<file path="src/rtl/wb_byte_master.sv">
// wb_byte_master
//   Byte-stream to Wishbone classic bridge. Parses a command byte stream
//   (0x57 addr data = write, 0x52 addr = read), runs one 8-bit single
//   Wishbone cycle with an ack timeout, then returns a status byte and, for
//   reads, one data byte on a valid/ready response stream. Only one
//   transaction is ever in flight.
//
//   Status codes: 0x00 ok, 0xEE bus timeout, 0xFF unknown opcode.
//
// Ports
//   clk, rst_n              clock, asynchronous active-low reset
//   cmd_data/valid/ready    command byte stream (in)
//   rsp_data/valid/ready    response byte stream (out)
//   wb_adr_o/dat_o/dat_i    Wishbone address, write data, read data
//   wb_cyc_o/stb_o/we_o     Wishbone cycle, strobe, write enable
//   wb_ack_i                Wishbone acknowledge
//   busy                    high whenever the FSM is not idle
//   timeout_pulse           single-cycle pulse on a timeout abort
module wb_byte_master #(
  parameter int TIMEOUT_CYCLES = 64
) (
  input  logic       clk,
  input  logic       rst_n,
  input  logic [7:0] cmd_data,
  input  logic       cmd_valid,
  output logic       cmd_ready,
  output logic [7:0] rsp_data,
  output logic       rsp_valid,
  input  logic       rsp_ready,
  output logic [7:0] wb_adr_o,
  output logic [7:0] wb_dat_o,
  input  logic [7:0] wb_dat_i,
  output logic       wb_cyc_o,
  output logic       wb_stb_o,
  output logic       wb_we_o,
  input  logic       wb_ack_i,
  output logic       busy,
  output logic       timeout_pulse
);

  localparam int CNT_W = $clog2(TIMEOUT_CYCLES + 1);
  localparam logic [CNT_W-1:0] CNT_MAX = CNT_W'(TIMEOUT_CYCLES);

  localparam logic [7:0] OP_WRITE  = 8'h57;
  localparam logic [7:0] OP_READ   = 8'h52;
  localparam logic [7:0] ST_OK     = 8'h00;
  localparam logic [7:0] ST_TMO    = 8'hEE;
  localparam logic [7:0] ST_BADOP  = 8'hFF;

  typedef enum logic [2:0] {
    IDLE,
    GET_ADDR,
    GET_DATA,
    BUS,
    RSP_STAT,
    RSP_DATA
  } state_t;

  state_t           state;
  logic             is_write;
  logic [7:0]       stat_q;
  logic [7:0]       rdata_q;
  logic [CNT_W-1:0] cnt_q;
  logic [CNT_W-1:0] cnt_inc;
  logic             cmd_take;
  logic             rsp_take;

  // cmd_ready/rsp_valid are the registered handshake outputs, so the
  // transfer conditions use them directly.
  assign cmd_take = cmd_valid && cmd_ready;
  assign rsp_take = rsp_valid && rsp_ready;

  // Saturating increment of the bus-cycle counter.
  always_comb begin
    cnt_inc = cnt_q;
    if (cnt_q != CNT_MAX) cnt_inc = cnt_q + CNT_W'(1);
  end

  always_ff @(posedge clk or negedge rst_n) begin
    if (!rst_n) begin
      state         <= IDLE;
      is_write      <= 1'b0;
      stat_q        <= 8'h00;
      rdata_q       <= 8'h00;
      cnt_q         <= '0;
      cmd_ready     <= 1'b0;
      rsp_data      <= 8'h00;
      rsp_valid     <= 1'b0;
      wb_adr_o      <= 8'h00;
      wb_dat_o      <= 8'h00;
      wb_cyc_o      <= 1'b0;
      wb_stb_o      <= 1'b0;
      wb_we_o       <= 1'b0;
      busy          <= 1'b0;
      timeout_pulse <= 1'b0;
    end else begin
      timeout_pulse <= 1'b0;
      case (state)
        IDLE: begin
          // cmd_ready comes out of reset low and rises on the first
          // clock spent in IDLE.
          cmd_ready <= 1'b1;
          if (cmd_take) begin
            busy <= 1'b1;
            if (cmd_data == OP_WRITE || cmd_data == OP_READ) begin
              is_write <= (cmd_data == OP_WRITE);
              state    <= GET_ADDR;
            end else begin
              is_write  <= 1'b0;
              stat_q    <= ST_BADOP;
              rsp_data  <= ST_BADOP;
              rsp_valid <= 1'b1;
              cmd_ready <= 1'b0;
              state     <= RSP_STAT;
            end
          end
        end

        GET_ADDR: begin
          if (cmd_take) begin
            wb_adr_o <= cmd_data;
            if (is_write) begin
              state <= GET_DATA;
            end else begin
              cmd_ready <= 1'b0;
              wb_cyc_o  <= 1'b1;
              wb_stb_o  <= 1'b1;
              wb_we_o   <= 1'b0;
              cnt_q     <= '0;
              state     <= BUS;
            end
          end
        end

        GET_DATA: begin
          if (cmd_take) begin
            wb_dat_o  <= cmd_data;
            cmd_ready <= 1'b0;
            wb_cyc_o  <= 1'b1;
            wb_stb_o  <= 1'b1;
            wb_we_o   <= 1'b1;
            cnt_q     <= '0;
            state     <= BUS;
          end
        end

        BUS: begin
          // Ack is tested first so an ack on the expiry cycle wins.
          if (wb_ack_i) begin
            wb_cyc_o  <= 1'b0;
            wb_stb_o  <= 1'b0;
            wb_we_o   <= 1'b0;
            stat_q    <= ST_OK;
            rsp_data  <= ST_OK;
            rsp_valid <= 1'b1;
            if (!is_write) rdata_q <= wb_dat_i;
            state     <= RSP_STAT;
          end else begin
            cnt_q <= cnt_inc;
            if (cnt_inc == CNT_MAX) begin
              wb_cyc_o      <= 1'b0;
              wb_stb_o      <= 1'b0;
              wb_we_o       <= 1'b0;
              stat_q        <= ST_TMO;
              rsp_data      <= ST_TMO;
              rsp_valid     <= 1'b1;
              rdata_q       <= 8'h00;
              timeout_pulse <= 1'b1;
              state         <= RSP_STAT;
            end
          end
        end

        RSP_STAT: begin
          if (rsp_take) begin
            // Reads return a data byte after ok/timeout status.
            if (!is_write && stat_q != ST_BADOP) begin
              rsp_data <= rdata_q;
              state    <= RSP_DATA;
            end else begin
              rsp_valid <= 1'b0;
              cmd_ready <= 1'b1;
              busy      <= 1'b0;
              state     <= IDLE;
            end
          end
        end

        RSP_DATA: begin
          if (rsp_take) begin
            rsp_valid <= 1'b0;
            cmd_ready <= 1'b1;
            busy      <= 1'b0;
            state     <= IDLE;
          end
        end

        default: begin
          wb_cyc_o  <= 1'b0;
          wb_stb_o  <= 1'b0;
          wb_we_o   <= 1'b0;
          rsp_valid <= 1'b0;
          busy      <= 1'b0;
          state     <= IDLE;
        end
      endcase
    end
  end

endmodule

</file>
<file path="config.mk">
export PLATFORM = ihp-sg13g2
export DESIGN_NAME = wb_byte_master
export DESIGN_NICKNAME = d
export VERILOG_FILES = /design/src/rtl/wb_byte_master.sv
export SDC_FILE = /design/constraint.sdc
export NUM_CORES = 1
export LEC_CHECK = 0
export ABC_AREA = 1
export CAP_MARGIN = 25
export CORE_AREA = 20 20 118 121
export CTS_CLUSTER_DIAMETER = 120
export DETAILED_ROUTE_END_ITERATION = 10
export DIE_AREA = 0 0 138 141
export DONT_BUFFER_PORTS = 1
export PLACE_DENSITY = 0.69
export SKIP_CTS_REPAIR_TIMING = 1
export SLEW_MARGIN = 15
export SYNTH_ARGS = -nofsm -noshare
export SYNTH_HDL_FRONTEND = slang
export SYNTH_SLANG_ARGS = --single-unit
</file>
<file path="constraint.sdc">
create_clock -name clk -period 1.3 [get_ports clk]
set_clock_uncertainty 0.2 [all_clocks]
set_input_delay 0.195 -clock clk [delete_from_list [all_inputs] [get_ports clk]]
set_output_delay 0.195 -clock clk [all_outputs]
set_load 0.1 [all_outputs]
</file>
Word level (Yosys, flattened, before mapping)

Cells that the tools add are included.

$add $sub $neg: 1
Equal/unequal tests: 22
Mux-type cells: 57
Bitwise logic cells: 3
Reduce and logical (&&, ||, !) cells: 26

Operators with widths:

| kind                  | number |
|---|---|
| $mux W8               | 9 |
| $mux W7               | 5 |
| $mux W3               | 9 |
| $mux W1               | 25 |
| $pmux W8 S3           | 1 |
| $ne A2 B2 Y1 const B  | 11 |
| $pmux W7 S3           | 1 |
| $pmux W3 S6           | 1 |
| $eq A8 B7 Y1 const B  | 2 |
| $pmux W8 S2           | 1 |
| $reduce_and A5 Y1     | 3 |
| $reduce_and A7 Y1     | 2 |
| $pmux W1 S4           | 3 |
| $reduce_and A6 Y1     | 2 |
| $pmux W1 S5           | 2 |
| $ne A8 B8 Y1 const B  | 1 |
| $add A7 B1 Y7 const B | 1 |
| $eq A7 B7 Y1 const B  | 1 |
| $ne A7 B7 Y1 const B  | 1 |
| $eq A3 B2 Y1 const B  | 2 |
| $eq A3 B3 Y1 const B  | 2 |
| $reduce_and A2 Y1     | 3 |
| $reduce_bool A3 Y1    | 2 |
| $reduce_or A3 Y1      | 2 |
| 12 further kinds      | 17 |

Register bits: 57
Output and inout port bits: 31
Logic and storage cells: 123

Logic depth before layout (Yosys ltp)

Gate-level depths: netlist of the first run.

Depth after elaboration: 6
Mapped depth: 12
Depth with buffers taken out: 11

Worst setup path after synthesis of the first run

OpenSTA, ideal clock, no wires.

Kind: reg2reg
From: register cmd_ready
To: register wb_dat_o[7]
Arrival time: 1158 ps
Slack: -181 ps
Stages on the path, launching flop included: 7
Cells stage by stage: dfrbpq_1 > nand2_1 > inv_1 > nand2_1 > buf_1 > nand2_1 > o21ai_1

Longest elaborated chain between the ends: 2

RTL lines:

| element                     | RTL line | text |
|---|---|---|
| start, declared             | 26       | `output logic cmd_ready,` |
| start signal, assigned      | 86       | `cmd_ready <= 1'b0;` |
| start signal, assigned      | 102      | `cmd_ready <= 1'b1;` |
| start signal, assigned      | 113      | `cmd_ready <= 1'b0;` |
| $logic_and A1 B1 Y1         | 70       | `assign cmd_take = cmd_valid && cmd_ready;` |
| $reduce_and A2 Y1 (no line) | --       |  |
| end signal, assigned        | 137      | `wb_dat_o <= cmd_data;` |
| end, declared               | 31       | `output logic [7:0] wb_dat_o,` |

Every way passes these cells.
A chain may end at the register's enable or synchronous reset.

Final worst setup path of the first run

From: register cnt_q[0]
To: register rsp_data[1]

Longest elaborated chain between the ends: 5
Elaborated cells on any way between the ends: 6

RTL lines:

| element                                              | RTL line | text |
|---|---|---|
| start, declared                                      | 63       | `logic [CNT_W-1:0] cnt_q;` |
| start signal, assigned                               | 159      | `cnt_q <= cnt_inc;` |
| $add A7 B1 Y7 / $ne A7 B7 Y1 (equally long branches) | 76       | `if (cnt_q != CNT_MAX) cnt_inc = cnt_q + CNT_W'(1);` |
| $mux W7 *                                            | 76       |  |
| $eq A7 B7 Y1 *                                       | 160      | `if (cnt_inc == CNT_MAX) begin` |
| $ne A3 B3 Y1 (no line) *                             | --       |  |
| $reduce_and A6 Y1 (no line) *                        | --       |  |
| end signal, assigned                                 | 178      | `rsp_data <= rdata_q;` |
| end, declared                                        | 27       | `output logic [7:0] rsp_data,` |

Every way passes the cells marked *; elsewhere a longest branch is shown, timed or not.

==> results of run 1 <==
==> critical path: cells and delay by family (launching register included) <==
| kind | cells | cell delay [ns] |
|---|---|---|
| XOR/XNOR | 1 | 0.11 |
| buffers and inverters | 1 | 0.14 |
| flip-flops | 1 | 0.21 |
| AND/OR/NAND/NOR | 8 | 0.73 |
==> logic make-up after synthesis <==
logic type	Yosys count	share of synthesized area (%)
buffers and inverters	47	6.68
and+or+nand+nor	159	29.8
xor gates and xnor gates	5	1.57
AOI/OAI and AO/OA	39	7.82
DFF	51	54.1
==> per-stage QoR <==
step | hold WS, ns | util (%)
finish | -0.134 | 62.6
global route | -0.146 | 62.6
CTS | -0.162 | 57.9
detailed placement | 0.0783 | 56.1
global placement | 0.0760 | 56.1
floorplan | 0.0715 | -
==> synth_stat cells (3+ instances only) <==
cell type / count
sg13g2_nand4_1: 17
sg13g2_nor3_1: 4
sg13g2_nand2_1: 64
sg13g2_nor2_1: 17
sg13g2_dfrbpq_1: 51
sg13g2_a21oi_1: 3
sg13g2_nand3_1: 31
sg13g2_xnor2_1: 3
sg13g2_nand2_2: 19
sg13g2_buf_1: 3
sg13g2_o21ai_1: 33
sg13g2_inv_1: 37
==> flip-flops by register name (all words and copies together) (netlist names) <==
register and count:
busy 1, cmd_ready 1, cnt_q 7, is_write 1
rdata_q 8, rsp_data 8, rsp_valid 1, stat_q 2
state 3, timeout_pulse 1, wb_adr_o 8, wb_dat_o 8
wb_stb_o 1, wb_we_o 1
==> worst min path at each step <==
stage	startpoint	to	cells after the start
6_report	rst_n	rsp_data[1]	0
5_1_grt	rst_n	rsp_data[1]	0
4_1_cts	wb_dat_i[6]	rdata_q[6]	2
3_5_place_dp	rsp_data[2]	rsp_data[2]	2
3_3_place_gp	rsp_data[7]	rsp_data[7]	2
2_1_floorplan	stat_q[4]	stat_q[4]	2
==> layout make-up <==
type | instances | area (µm²) | area share, %
clock buffers | 11 | 145 | 2.42
clock inverters | 5 | 27.2 | 0.454
inverters | 39 | 221 | 3.69
multi-input cells | 203 | 1870 | 31.2
flip-flops and latches | 51 | 2510 | 41.9
repair buffers | 123 | 1220 | 20.4
==> power breakdown <==
part	internal, mW	switching, mW
clock	0.284	0.344
combinational	0.0504	0.0342
sequential	2.09	0.00271
total	2.42	0.381
==> cells in the final DEF (no fill, tap or decap), drive strengths merged, types with 3 or more instances in the layout <==
cell type / n
xnor2: 3
nor3: 4
nand2: 83
dlygate4sd3: 17
o21ai: 33
dfrbpq: 51
nor2: 18
buf: 117
nand3: 31
a21oi: 3
inv: 44
nand4: 17
==> per-layer routing <==
metal | routed length, µm | up-vias | global-route usage, %
Metal1 | - | 1280 | -
Metal2 | 5520 | 1065 | 17.0
Metal3 | 3530 | 28 | 9.06
Metal4 | 129 | 3 | 0
Metal5 | 30 | - | 0
==> summary.md, run 1 <==
| Metric | Value |
|---|---|
| Remaining antenna violation count | `0` |
| Die Wd | `between 100 and 150 µm` |
| Register bit count reported by yosys | `51` |
| Outcome | `finished, violations left` |
| Slew headroom | `slightly above 80%` |
| Failing checks | `negative hold slack, max-fanout violations, negative setup slack` |
| Timing endpoint of the critical path | `rsp_data[1]` |
| Highest cell delay on the worst timing path | `roughly 0.21 ns` |
| Count of cell types in the netlist | `25` |
| Hold slack final | `-0.134 ns` |
| Gpl congestion | `around 0.52` |
| Number of max-cap violations | `0` |
| Post-placement cell area | `between 5000 and 6000 µm²` |
| Area growth from synthesis to final layout | `29.8%` |
| DRT Wirelength | `roughly 9200 µm` |
| Share of the synthesized area in the top cell type | `54.1%` |
| Standby leakage power | `around 260 nW` |
| Total global-route track usage | `under 10%` |
| Buffer levels on the longest clock path | `2` |
| Post-synthesis instance area | `about 4600 µm²` |
| Slowest stage cell on the critical path | `sg13g2_dfrbpq_2` |
| Total grt overflow | `0` |
| Vias per Instance | `approximately 5.5` |
| Type of destination of the critical path | `flop` |
| Warning count from the yosys run | `1` |
| TritonRoute pass-1 iters | `4` |
| Non-filler instance count after layout | `about 430` |
| Peak VDD IR | `between 4000 and 5000 µV` |
| Largest net degree at the start of global routing | `52` |
| Classification of the worst-slack hold path | `primary input to async pin` |
| HPWL reported at the end of detailed placement | `about 6600 µm` |
| Biggest area consumer among synthesized cells | `sg13g2_dfrbpq_1` |
| Height of the die | `141 µm` |
| Wire per inst | `approximately 21 µm` |
| Worst setup path start | `cnt_q[0]` |
| Worst setup path category | `flop to flop` |
| Pin slew with the least headroom to its limit | `0.435 ns` |
| Total DRC errors in the routed layout | `0` |
| Fin crit share | `118%` |
| Cell at the root of the clock tree | `sg13g2_buf_4` |
| Worst reg2reg endpoint | `rsp_data[1]` |
| Number of vias in the routed layout | `2,376` |
| Logic depth of the worst register-to-register path | `10` |
| Most used flip-flop cell after synthesis | `sg13g2_dfrbpq_1` |
| First-pass GRT wire length | `about 14,000 µm` |
| Timing-limited maximum frequency | `about 0.65 GHz` |
| Clock insertion delay at the later pin of the skew report | `0.23 ns` |
| Seq/Total Area, Yosys | `54.1%` |
| Via count of the first global-routing pass | `~2,300` |
| Register clock-pin slew on the reported worst setup and hold paths | `~0.050 ns` |
| Synth Area per Inst | `around 15 µm²` |
| Shortest clock period the worst path allows after layout | `~1.5 ns` |
| Hold violation total from the final report | `51` |
| Starting utilization of the core area | `48.2%` |
| Number of DRC violations after detailed-routing iteration 0 | `approximately 150` |
| Setup slack after placement | `-0.182 ns` |
| Critical Path Fanout Max | `8` |
| Number of nets at the end of the flow | `approximately 450` |
| I/O pins | `between 50 and 60` |
| Htree depth | `3` |
| Number of inserted diodes | `0` |
| Antenna violations before repair | `0` |
| Post-Syn Nets | `around 320` |
| Total CTS buffers | `9` |
| Setup Total Neg Slack | `-4.28 ns` |
| Count of inserted tapcells | `0` |
| Fill count | `between 400 and 500` |
| Cell count after synthesis | `roughly 300` |
| Total Die Area | `19,500 µm²` |
| Count of standard-cell rows | `26` |
| Endpoint arrival time on the critical path | `~1.5 ns` |
| Number of endpoints failing setup at the final stage | `26` |
| Type of origin of the critical path | `flop` |
| Number of max-fanout violations in the final report | `1` |
| Finished layout cell area | `5990 µm²` |
| Reg-to-reg critical path startpoint | `cnt_q[0]` |
| Pwr dens | `around 470 nW/µm²` |
| Final Max Slew Viols | `0` |
| I/O Buffers | `0` |
| Worst setup slack after layout | `-0.228 ns` |
| Worst setup slack for register-to-register paths | `-0.23 ns` |
| Synth top area cells | `sg13g2_dfrbpq_1 54%, sg13g2_nand2_1 10%, sg13g2_o21ai_1 6.5%, sg13g2_nand3_1 6.1%, sg13g2_nand2_2 4.5%` |
| Number of clock sinks | `51` |
| Fraction of layout cells with a size suffix above 1 | `a little under a quarter` |
| TritonCTS clock tree | `built` |
| Post-placement cell count | `around 400` |
| Unrepaired setup endpoints after global routing | `true` |
| Required arrival time at the worst endpoint | `around 1.2 ns` |
| Sequence of cells on the critical path | `nand3_1, nor2_2, xnor2_1, nor2b_2, nand3_1, nand2_2, nand3_1, buf_8, nand2_2, nand2_2` |
| Floorplan Core Area | `around 9600 µm²` |
| Total power after layout | `2.81 mW` |
Power figures use the tool's default switching activity.
==> run 2, diff against run 1 <==
CAP_MARGIN = 10   (was 25)
CTS_BUF_LIST = sg13g2_buf_8   (was unset)
PLACE_DENSITY = 0.66   (was 0.69)
clock period = 1.5 ns   (was 1.3 ns; I/O delays follow)
==> run 2 against run 1 <==
Against the previous run: critical endpoint is now wb_we_o; fmax up 1.3%; global-route usage fell by 0.56 points; final area decreased by 9.0%; total power is 4.3% lower; the run still ends with negative hold slack, max-fanout violations, negative setup slack unresolved; highest routed layer is now Metal4; non-clock buffer count fell by 59; via count down 12%; critical path depth did not move.
==> summary.md, run 2 (synthesis results as in run 1) <==
| Metric | Value |
|---|---|
| Outcome | `finished, violations left` |
| Failing checks | `negative hold slack, max-fanout violations, negative setup slack` |
| Unrepaired setup endpoints after global routing | `true` |
| Count of standard-cell rows | `26 (unchanged)` |
| Slew headroom | `72.9% (-9.8 points)` |
| Buffer levels on the longest clock path | `2 (unchanged)` |
| Number of max-fanout violations in the final report | `3 (+2)` |
| Via count of the first global-routing pass | `2,029 (-10%)` |
| Total Die Area | `19,500 µm² (unchanged)` |
| Required arrival time at the worst endpoint | `1.36 ns (+0.14 ns)` |
| Cell at the root of the clock tree | `sg13g2_buf_8` |
| Type of destination of the critical path | `flop` |
| Number of clock sinks | `51 (unchanged)` |
| Wire per inst | `22.3 µm (+4.8%)` |
| Setup slack after placement | `-0.0403 ns (+0.142 ns)` |
| Classification of the worst-slack hold path | `primary input to flop` |
| Hold violation total from the final report | `2 (-96%)` |
| Fin crit share | `101% (-17 points)` |
| Total global-route track usage | `5.68% (-0.56 points)` |
| Logic depth of the worst register-to-register path | `10 (unchanged)` |
| HPWL reported at the end of detailed placement | `5930 µm (-10%)` |
| Htree depth | `3 (unchanged)` |
| DRT Wirelength | `8290 µm (-10%)` |
| Total grt overflow | `0 (unchanged)` |
| Timing-limited maximum frequency | `0.663 GHz (+1.3%)` |
| Remaining antenna violation count | `0 (unchanged)` |
| Area growth from synthesis to final layout | `18.1%` |
| Pwr dens | `492 nW/µm² (+5.2%)` |
| Type of origin of the critical path | `flop` |
| Hold slack final | `-0.0106 ns (+0.124 ns)` |
| Largest net degree at the start of global routing | `52 (unchanged)` |
| Final Max Slew Viols | `0 (unchanged)` |
| Worst setup slack for register-to-register paths | `-0.008 ns (+0.22 ns)` |
| Commonest cells after routing, fill and taps aside | `64 x sg13g2_nand2_1, 48 x sg13g2_dfrbpq_1, 42 x sg13g2_inv_1, 33 x sg13g2_o21ai_1` |
| Fraction of layout cells with a size suffix above 1 | `13.2% (-11 points)` |
| Floorplan Core Area | `9580 µm² (unchanged)` |
| Endpoint arrival time on the critical path | `1.37 ns (-0.08 ns)` |
| Clock insertion delay at the later pin of the skew report | `0.17 ns (-0.06 ns)` |
| Post-placement cell count | `332 (-15%)` |
| Critical Path Fanout Max | `6 (-2)` |
| Antenna violations before repair | `0 (unchanged)` |
| Worst setup slack after layout | `-0.00804 ns (+0.220 ns)` |
| Worst setup path category | `flop to flop` |
| Number of nets at the end of the flow | `389 (-13%)` |
| First-pass GRT wire length | `12,300 µm (-10%)` |
| Most frequent standard cell in the layout excluding fill and tap cells | `sg13g2_nand2_1` |
| Number of endpoints failing setup at the final stage | `1 (-96%)` |
| TritonCTS clock tree | `built` |
| Register clock-pin slew on the reported worst setup and hold paths | `0.03 ns (-0.02 ns)` |
| Standby leakage power | `285 nW (+8.9%)` |
| TritonRoute pass-1 iters | `4 (unchanged)` |
| Number of vias in the routed layout | `2,089 (-12%)` |
| Vias per Instance | `5.63 (+2.4%)` |
| Total CTS buffers | `9 (unchanged)` |
| Count of inserted tapcells | `0 (unchanged)` |
| Die Wd | `138 µm (unchanged)` |
| Total DRC errors in the routed layout | `0 (unchanged)` |
| Pin slew with the least headroom to its limit | `0.679 ns (+0.245 ns)` |
| Number of inserted diodes | `0 (unchanged)` |
| Peak VDD IR | `4760 µV (+16%)` |
| I/O Buffers | `0 (unchanged)` |
| Gpl congestion | `0.523 (+0.65%)` |
| Number of DRC violations after detailed-routing iteration 0 | `94 (-36%)` |
| Height of the die | `141 µm (unchanged)` |
| Shortest clock period the worst path allows after layout | `1.51 ns (-0.0197 ns)` |
| WHS Path Cells | `2` |
| Non-filler instance count after layout | `371 (-14%)` |
| Starting utilization of the core area | `48.2% (unchanged)` |
| Number of max-cap violations | `0 (unchanged)` |
| I/O pins | `52 (unchanged)` |
## run 2: cell types whose count changed in the layout (fill, tap and decap cells not counted), moves of 4 or more
cell	before	now
sg13g2_dfrbpq_1	44	48
sg13g2_buf_1	60	31
sg13g2_buf_4	17	4
sg13g2_nor2_1	10	17
sg13g2_buf_2	37	10
sg13g2_buf_8	3	9
sg13g2_dfrbpq_2	7	3
sg13g2_nor2_2	8	1
## run 2: worst max-delay path: stages (launching register included)
cell and delay [ns]:
sg13g2_dfrbpq_2 0.20, sg13g2_nand3_1 0.12, sg13g2_nor2_2 0.12, sg13g2_xnor2_1 0.12, sg13g2_nor2b_2 0.14, sg13g2_nand3_1 0.09
sg13g2_nand2_2 0.07, sg13g2_buf_2 0.12, sg13g2_nand3_1 0.11, sg13g2_nand2_1 0.05, sg13g2_nand2_1 0.05
## run 2: path summary, 6_finish.rpt
kind	endpoint	from
worst max-delay path	wb_we_o	cnt_q[1]
worst max register to register	wb_we_o	cnt_q[1]
max in group asynchronous	wb_dat_o[4]	rst_n
worst min-delay path	wb_dat_o[5]	cmd_data[5]
min in group asynchronous	wb_adr_o[3]	rst_n
worst min register to register	wb_stb_o	wb_stb_o
## run 2: report_power, final
part / total, mW / switching [mW] / internal [mW]
registers: 1.82 / 0.00327 / 1.82
logic: 0.0801 / 0.0409 / 0.0391
clock network: 0.784 / 0.333 / 0.451
## run 2: final cells by class
class | count | area (µm²)
Multi-Input combinational cell | 203 | 1810
Clock buffer | 9 | 212
Timing Repair Buffer | 64 | 684
Sequential cell | 51 | 2500
Inverter | 39 | 216
Clock inverter | 5 | 27.2
Fill cell | 533 | 4120
## run 2: metal layers
| metal | track usage, % | wire length (µm) | part of all wire, % | up-vias |
|---|---|---|---|---|
| Metal1 | - | - | - | 1162 |
| Metal2 | 14.7 | 4620 | 56 | 894 |
| Metal3 | 8.83 | 3540 | 43 | 33 |
| Metal4 | 0 | 125 | 1.5 | 0 |
| Metal5 | 0 | 0 | 0 | - |
## run 2: per-stage QoR
step           utilization [%]  cell area [µm²]  setup TNS (ns)  power [mW]
2_1_floorplan                -             4620               0        1.86
3_5_place_dp              50.6             4850          -0.430        1.87
5_1_grt                   57.0             5450           -2.18        2.75
3_3_place_gp              50.6             4850               0        1.87
6_report                  57.0             5450        -0.00804        2.69
4_1_cts                   53.1             5090          -0.535        2.65
==> run 3, diff against run 2 <==
HOLD_SLACK_MARGIN = 0.05   (was unset)
==> run 3 against run 2 <==
Against the previous run: the run ends with max-fanout violations, negative setup slack unresolved; critical path type unchanged; sequential power about the same; first-iteration DRC count up 8.5%; non-clock buffer count down 1; cell count is 0.27% lower; critical path depth unchanged; final area grew 0.23%; critical endpoint unchanged; flip-flop and latch count stayed put; total power hardly changed.
==> summary.md, run 3 (synthesis results as in run 1) <==
| Metric | Value |
|---|---|
| Outcome | `finished, violations left` |
| Failing checks | `max-fanout violations, negative setup slack` |
| Fraction of layout cells with a size suffix above 1 | `13.5% (+0.31 points)` |
| Unrepaired setup endpoints after global routing | `true` |
| Area growth from synthesis to final layout | `18.4%` |
| Fin crit share | `101% (about the same)` |
| Endpoint arrival time on the critical path | `1.36 ns (about the same)` |
| Number of nets at the end of the flow | `388 (-0.26%)` |
| Register clock-pin slew on the reported worst setup and hold paths | `0.03 ns (about the same)` |
| Clock insertion delay at the later pin of the skew report | `0.17 ns (about the same)` |
| I/O pins | `52 (unchanged)` |
| Classification of the worst-slack hold path | `primary input to flop` |
| Htree depth | `3 (unchanged)` |
| Number of max-cap violations | `0 (unchanged)` |
| Worst setup path category | `flop to flop` |
| Hold violation total from the final report | `0 (-2)` |
| Metal2 wire length | `4540 µm (-1.6%)` |
| Total DRC errors in the routed layout | `0 (unchanged)` |
| Number of inserted diodes | `0 (unchanged)` |
| Most frequent standard cell in the layout excluding fill and tap cells | `sg13g2_nand2_1` |
| Remaining antenna violation count | `0 (unchanged)` |
| Peak VDD IR | `3930 µV (-17%)` |
| Slowest stage cell on the critical path | `sg13g2_dfrbpq_2` |
| DRT Wirelength | `8190 µm (-1.2%)` |
| Height of the die | `141 µm (unchanged)` |
| Type of origin of the critical path | `flop` |
| Total power after layout | `2.68 mW (about the same)` |
| I/O Buffers | `0 (unchanged)` |
| Starting utilization of the core area | `48.2% (unchanged)` |
| WHS Path Cells | `2 (unchanged)` |
| Count of standard-cell rows | `26 (unchanged)` |
| Shortest clock period the worst path allows after layout | `1.51 ns (+0.000889 ns)` |
| Detailed-routed wire length on Metal4 | `157 µm (+26%)` |
| Cell at the root of the clock tree | `sg13g2_buf_8` |
| Number of max-fanout violations in the final report | `1 (-2)` |
| Critical path's most frequent cell | `sg13g2_nand3_1` |
| Number of DRC violations after detailed-routing iteration 0 | `102 (+8.5%)` |
| Die Wd | `138 µm (unchanged)` |
| Number of clock sinks | `51 (unchanged)` |
| Buffer levels on the longest clock path | `2 (unchanged)` |
| Sequence of cells on the critical path | `nand3_1, nor2_2, xnor2_1, nor2b_2, nand3_1, nand2_2, buf_2, nand3_1, nand2_1, nand2_1` |
| Portion of total power attributed to sequential cells | `67.9% (about the same)` |
| Count of inserted tapcells | `0 (unchanged)` |
| First-pass GRT wire length | `12,300 µm (unchanged)` |
| Required arrival time at the worst endpoint | `1.36 ns (about the same)` |
| TritonRoute pass-1 iters | `4 (unchanged)` |
| Power share of the clock group | `29.1% (about the same)` |
| Setup Total Neg Slack | `-0.00893 ns (-0.000889 ns)` |
| Standby leakage power | `286 nW (+0.21%)` |
| Worst setup slack after layout | `-0.00893 ns (-0.000889 ns)` |
| Internal cell power | `2.31 mW (+0.11%)` |
| HPWL reported at the end of detailed placement | `5930 µm (unchanged)` |
| Commonest cells after routing, fill and taps aside | `64 x sg13g2_nand2_1, 48 x sg13g2_dfrbpq_1, 42 x sg13g2_inv_1, 33 x sg13g2_o21ai_1` |
| Number of endpoints failing setup at the final stage | `1 (unchanged)` |
| Total global-route track usage | `5.68% (unchanged)` |
| TritonCTS clock tree | `built` |
| Worst setup slack for register-to-register paths | `-0.009 ns (about the same)` |
| Metal3 routed wirelength | `3490 µm (-1.6%)` |
| Non-filler instance count after layout | `370 (-0.27%)` |
| Final Max Slew Viols | `0 (unchanged)` |
| Antenna violations before repair | `0 (unchanged)` |
| Largest net degree at the start of global routing | `52 (unchanged)` |
| Gpl congestion | `0.523 (unchanged)` |
| Type of destination of the critical path | `flop` |
| Vias per Instance | `5.68 (+0.89%)` |
| Wire per inst | `22.1 µm (-0.94%)` |
| Pin slew with the least headroom to its limit | `0.461 ns (-0.218 ns)` |
| Total Die Area | `19,500 µm² (unchanged)` |
| Switching power summed over all nets | `372 µW (-1.2%)` |
| Total grt overflow | `0 (unchanged)` |
| Hold slack final | `0.0567 ns (+0.0673 ns)` |
| Pwr dens | `491 nW/µm² (-0.30%)` |
| Highest cell delay on the worst timing path | `0.20 ns (about the same)` |
| Worst reg2reg endpoint | `wb_we_o` |
| Critical Path Fanout Max | `6 (unchanged)` |
| Power share of the combinational group | `3.0% (about the same)` |
| Number of vias in the routed layout | `2,102 (+0.62%)` |
| Reg-to-reg critical path startpoint | `cnt_q[1]` |
| Proportion of total power due to net switching | `13.9% (-0.16 points)` |
| Fill count | `529 (-0.75%)` |
| Post-placement cell count | `332 (unchanged)` |
| Floorplan Core Area | `9580 µm² (unchanged)` |
| Total CTS buffers | `9 (unchanged)` |
| Logic depth of the worst register-to-register path | `10 (unchanged)` |
| Slew headroom | `81.6% (+8.7 points)` |
| Worst min-delay path endpoint | `state[2]` |
| Timing-limited maximum frequency | `0.663 GHz (about the same)` |
| Via count of the first global-routing pass | `2,029 (unchanged)` |
| Hold Path Origin | `rsp_ready` |
run 3: cell count changes in the layout (fill, tap and decap cells not counted):
cell	change
sg13g2_buf_16	+1
sg13g2_dlygate4sd3_1	-2
run 3: per-stage QoR:
step / instance area, µm² / utilization (%) / setup slack, ns
after floorplan: 4620 / - / 0.0187
after global placement: 4850 / 50.6 / 0.00135
after detailed placement: 4850 / 50.6 / -0.0403
after CTS: 5090 / 53.1 / -0.0432
after global routing: 5470 / 57.1 / -0.132
final: 5470 / 57.1 / -0.00893
run 3: how the worst max path moves through the flow:
stage,endpoint,cells after the start,startpoint
2_1_floorplan,wb_dat_o[7],6,cmd_ready
3_3_place_gp,rsp_data[2],9,cnt_q[1]
3_5_place_dp,wb_we_o,10,cnt_q[2]
4_1_cts,wb_we_o,10,cnt_q[0]
5_1_grt,stat_q[4],13,cnt_q[2]
6_report,wb_we_o,10,cnt_q[1]
run 3: per-layer routing:
layer	GRT usage [%]	up-vias	share of wire (%)
Metal5	0	-	0
Metal4	0	0	1.9
Metal3	8.83	35	43
Metal1	-	1160	-
Metal2	14.7	907	55
run 3: cell type report:
type | count | area [µm²] | area share, %
clock inverters | 5 | 27.2 | 0.498
clock buffers | 9 | 212 | 3.88
flip-flops and latches | 51 | 2500 | 45.8
repair buffers | 63 | 697 | 12.7
multi-input cells | 203 | 1810 | 33.1
inverters | 39 | 216 | 3.95
run 3: power by group through the flow:
stage	clock network [mW]	registers, mW	logic [mW]
floorplan	0	1.84	0.0265
global placement	0	1.84	0.0292
detailed placement	0	1.84	0.0295
CTS	0.800	1.82	0.0298
global route	0.846	1.82	0.0903
finish	0.781	1.82	0.0817
run 3: worst max-delay path: cells and delay by family, from the launching register on:
family | cells | cell delay [ns]
and+or+nand+nor | 8 | 0.75
buffers and inverters | 1 | 0.12
DFF | 1 | 0.20
xor gates and xnor gates | 1 | 0.12
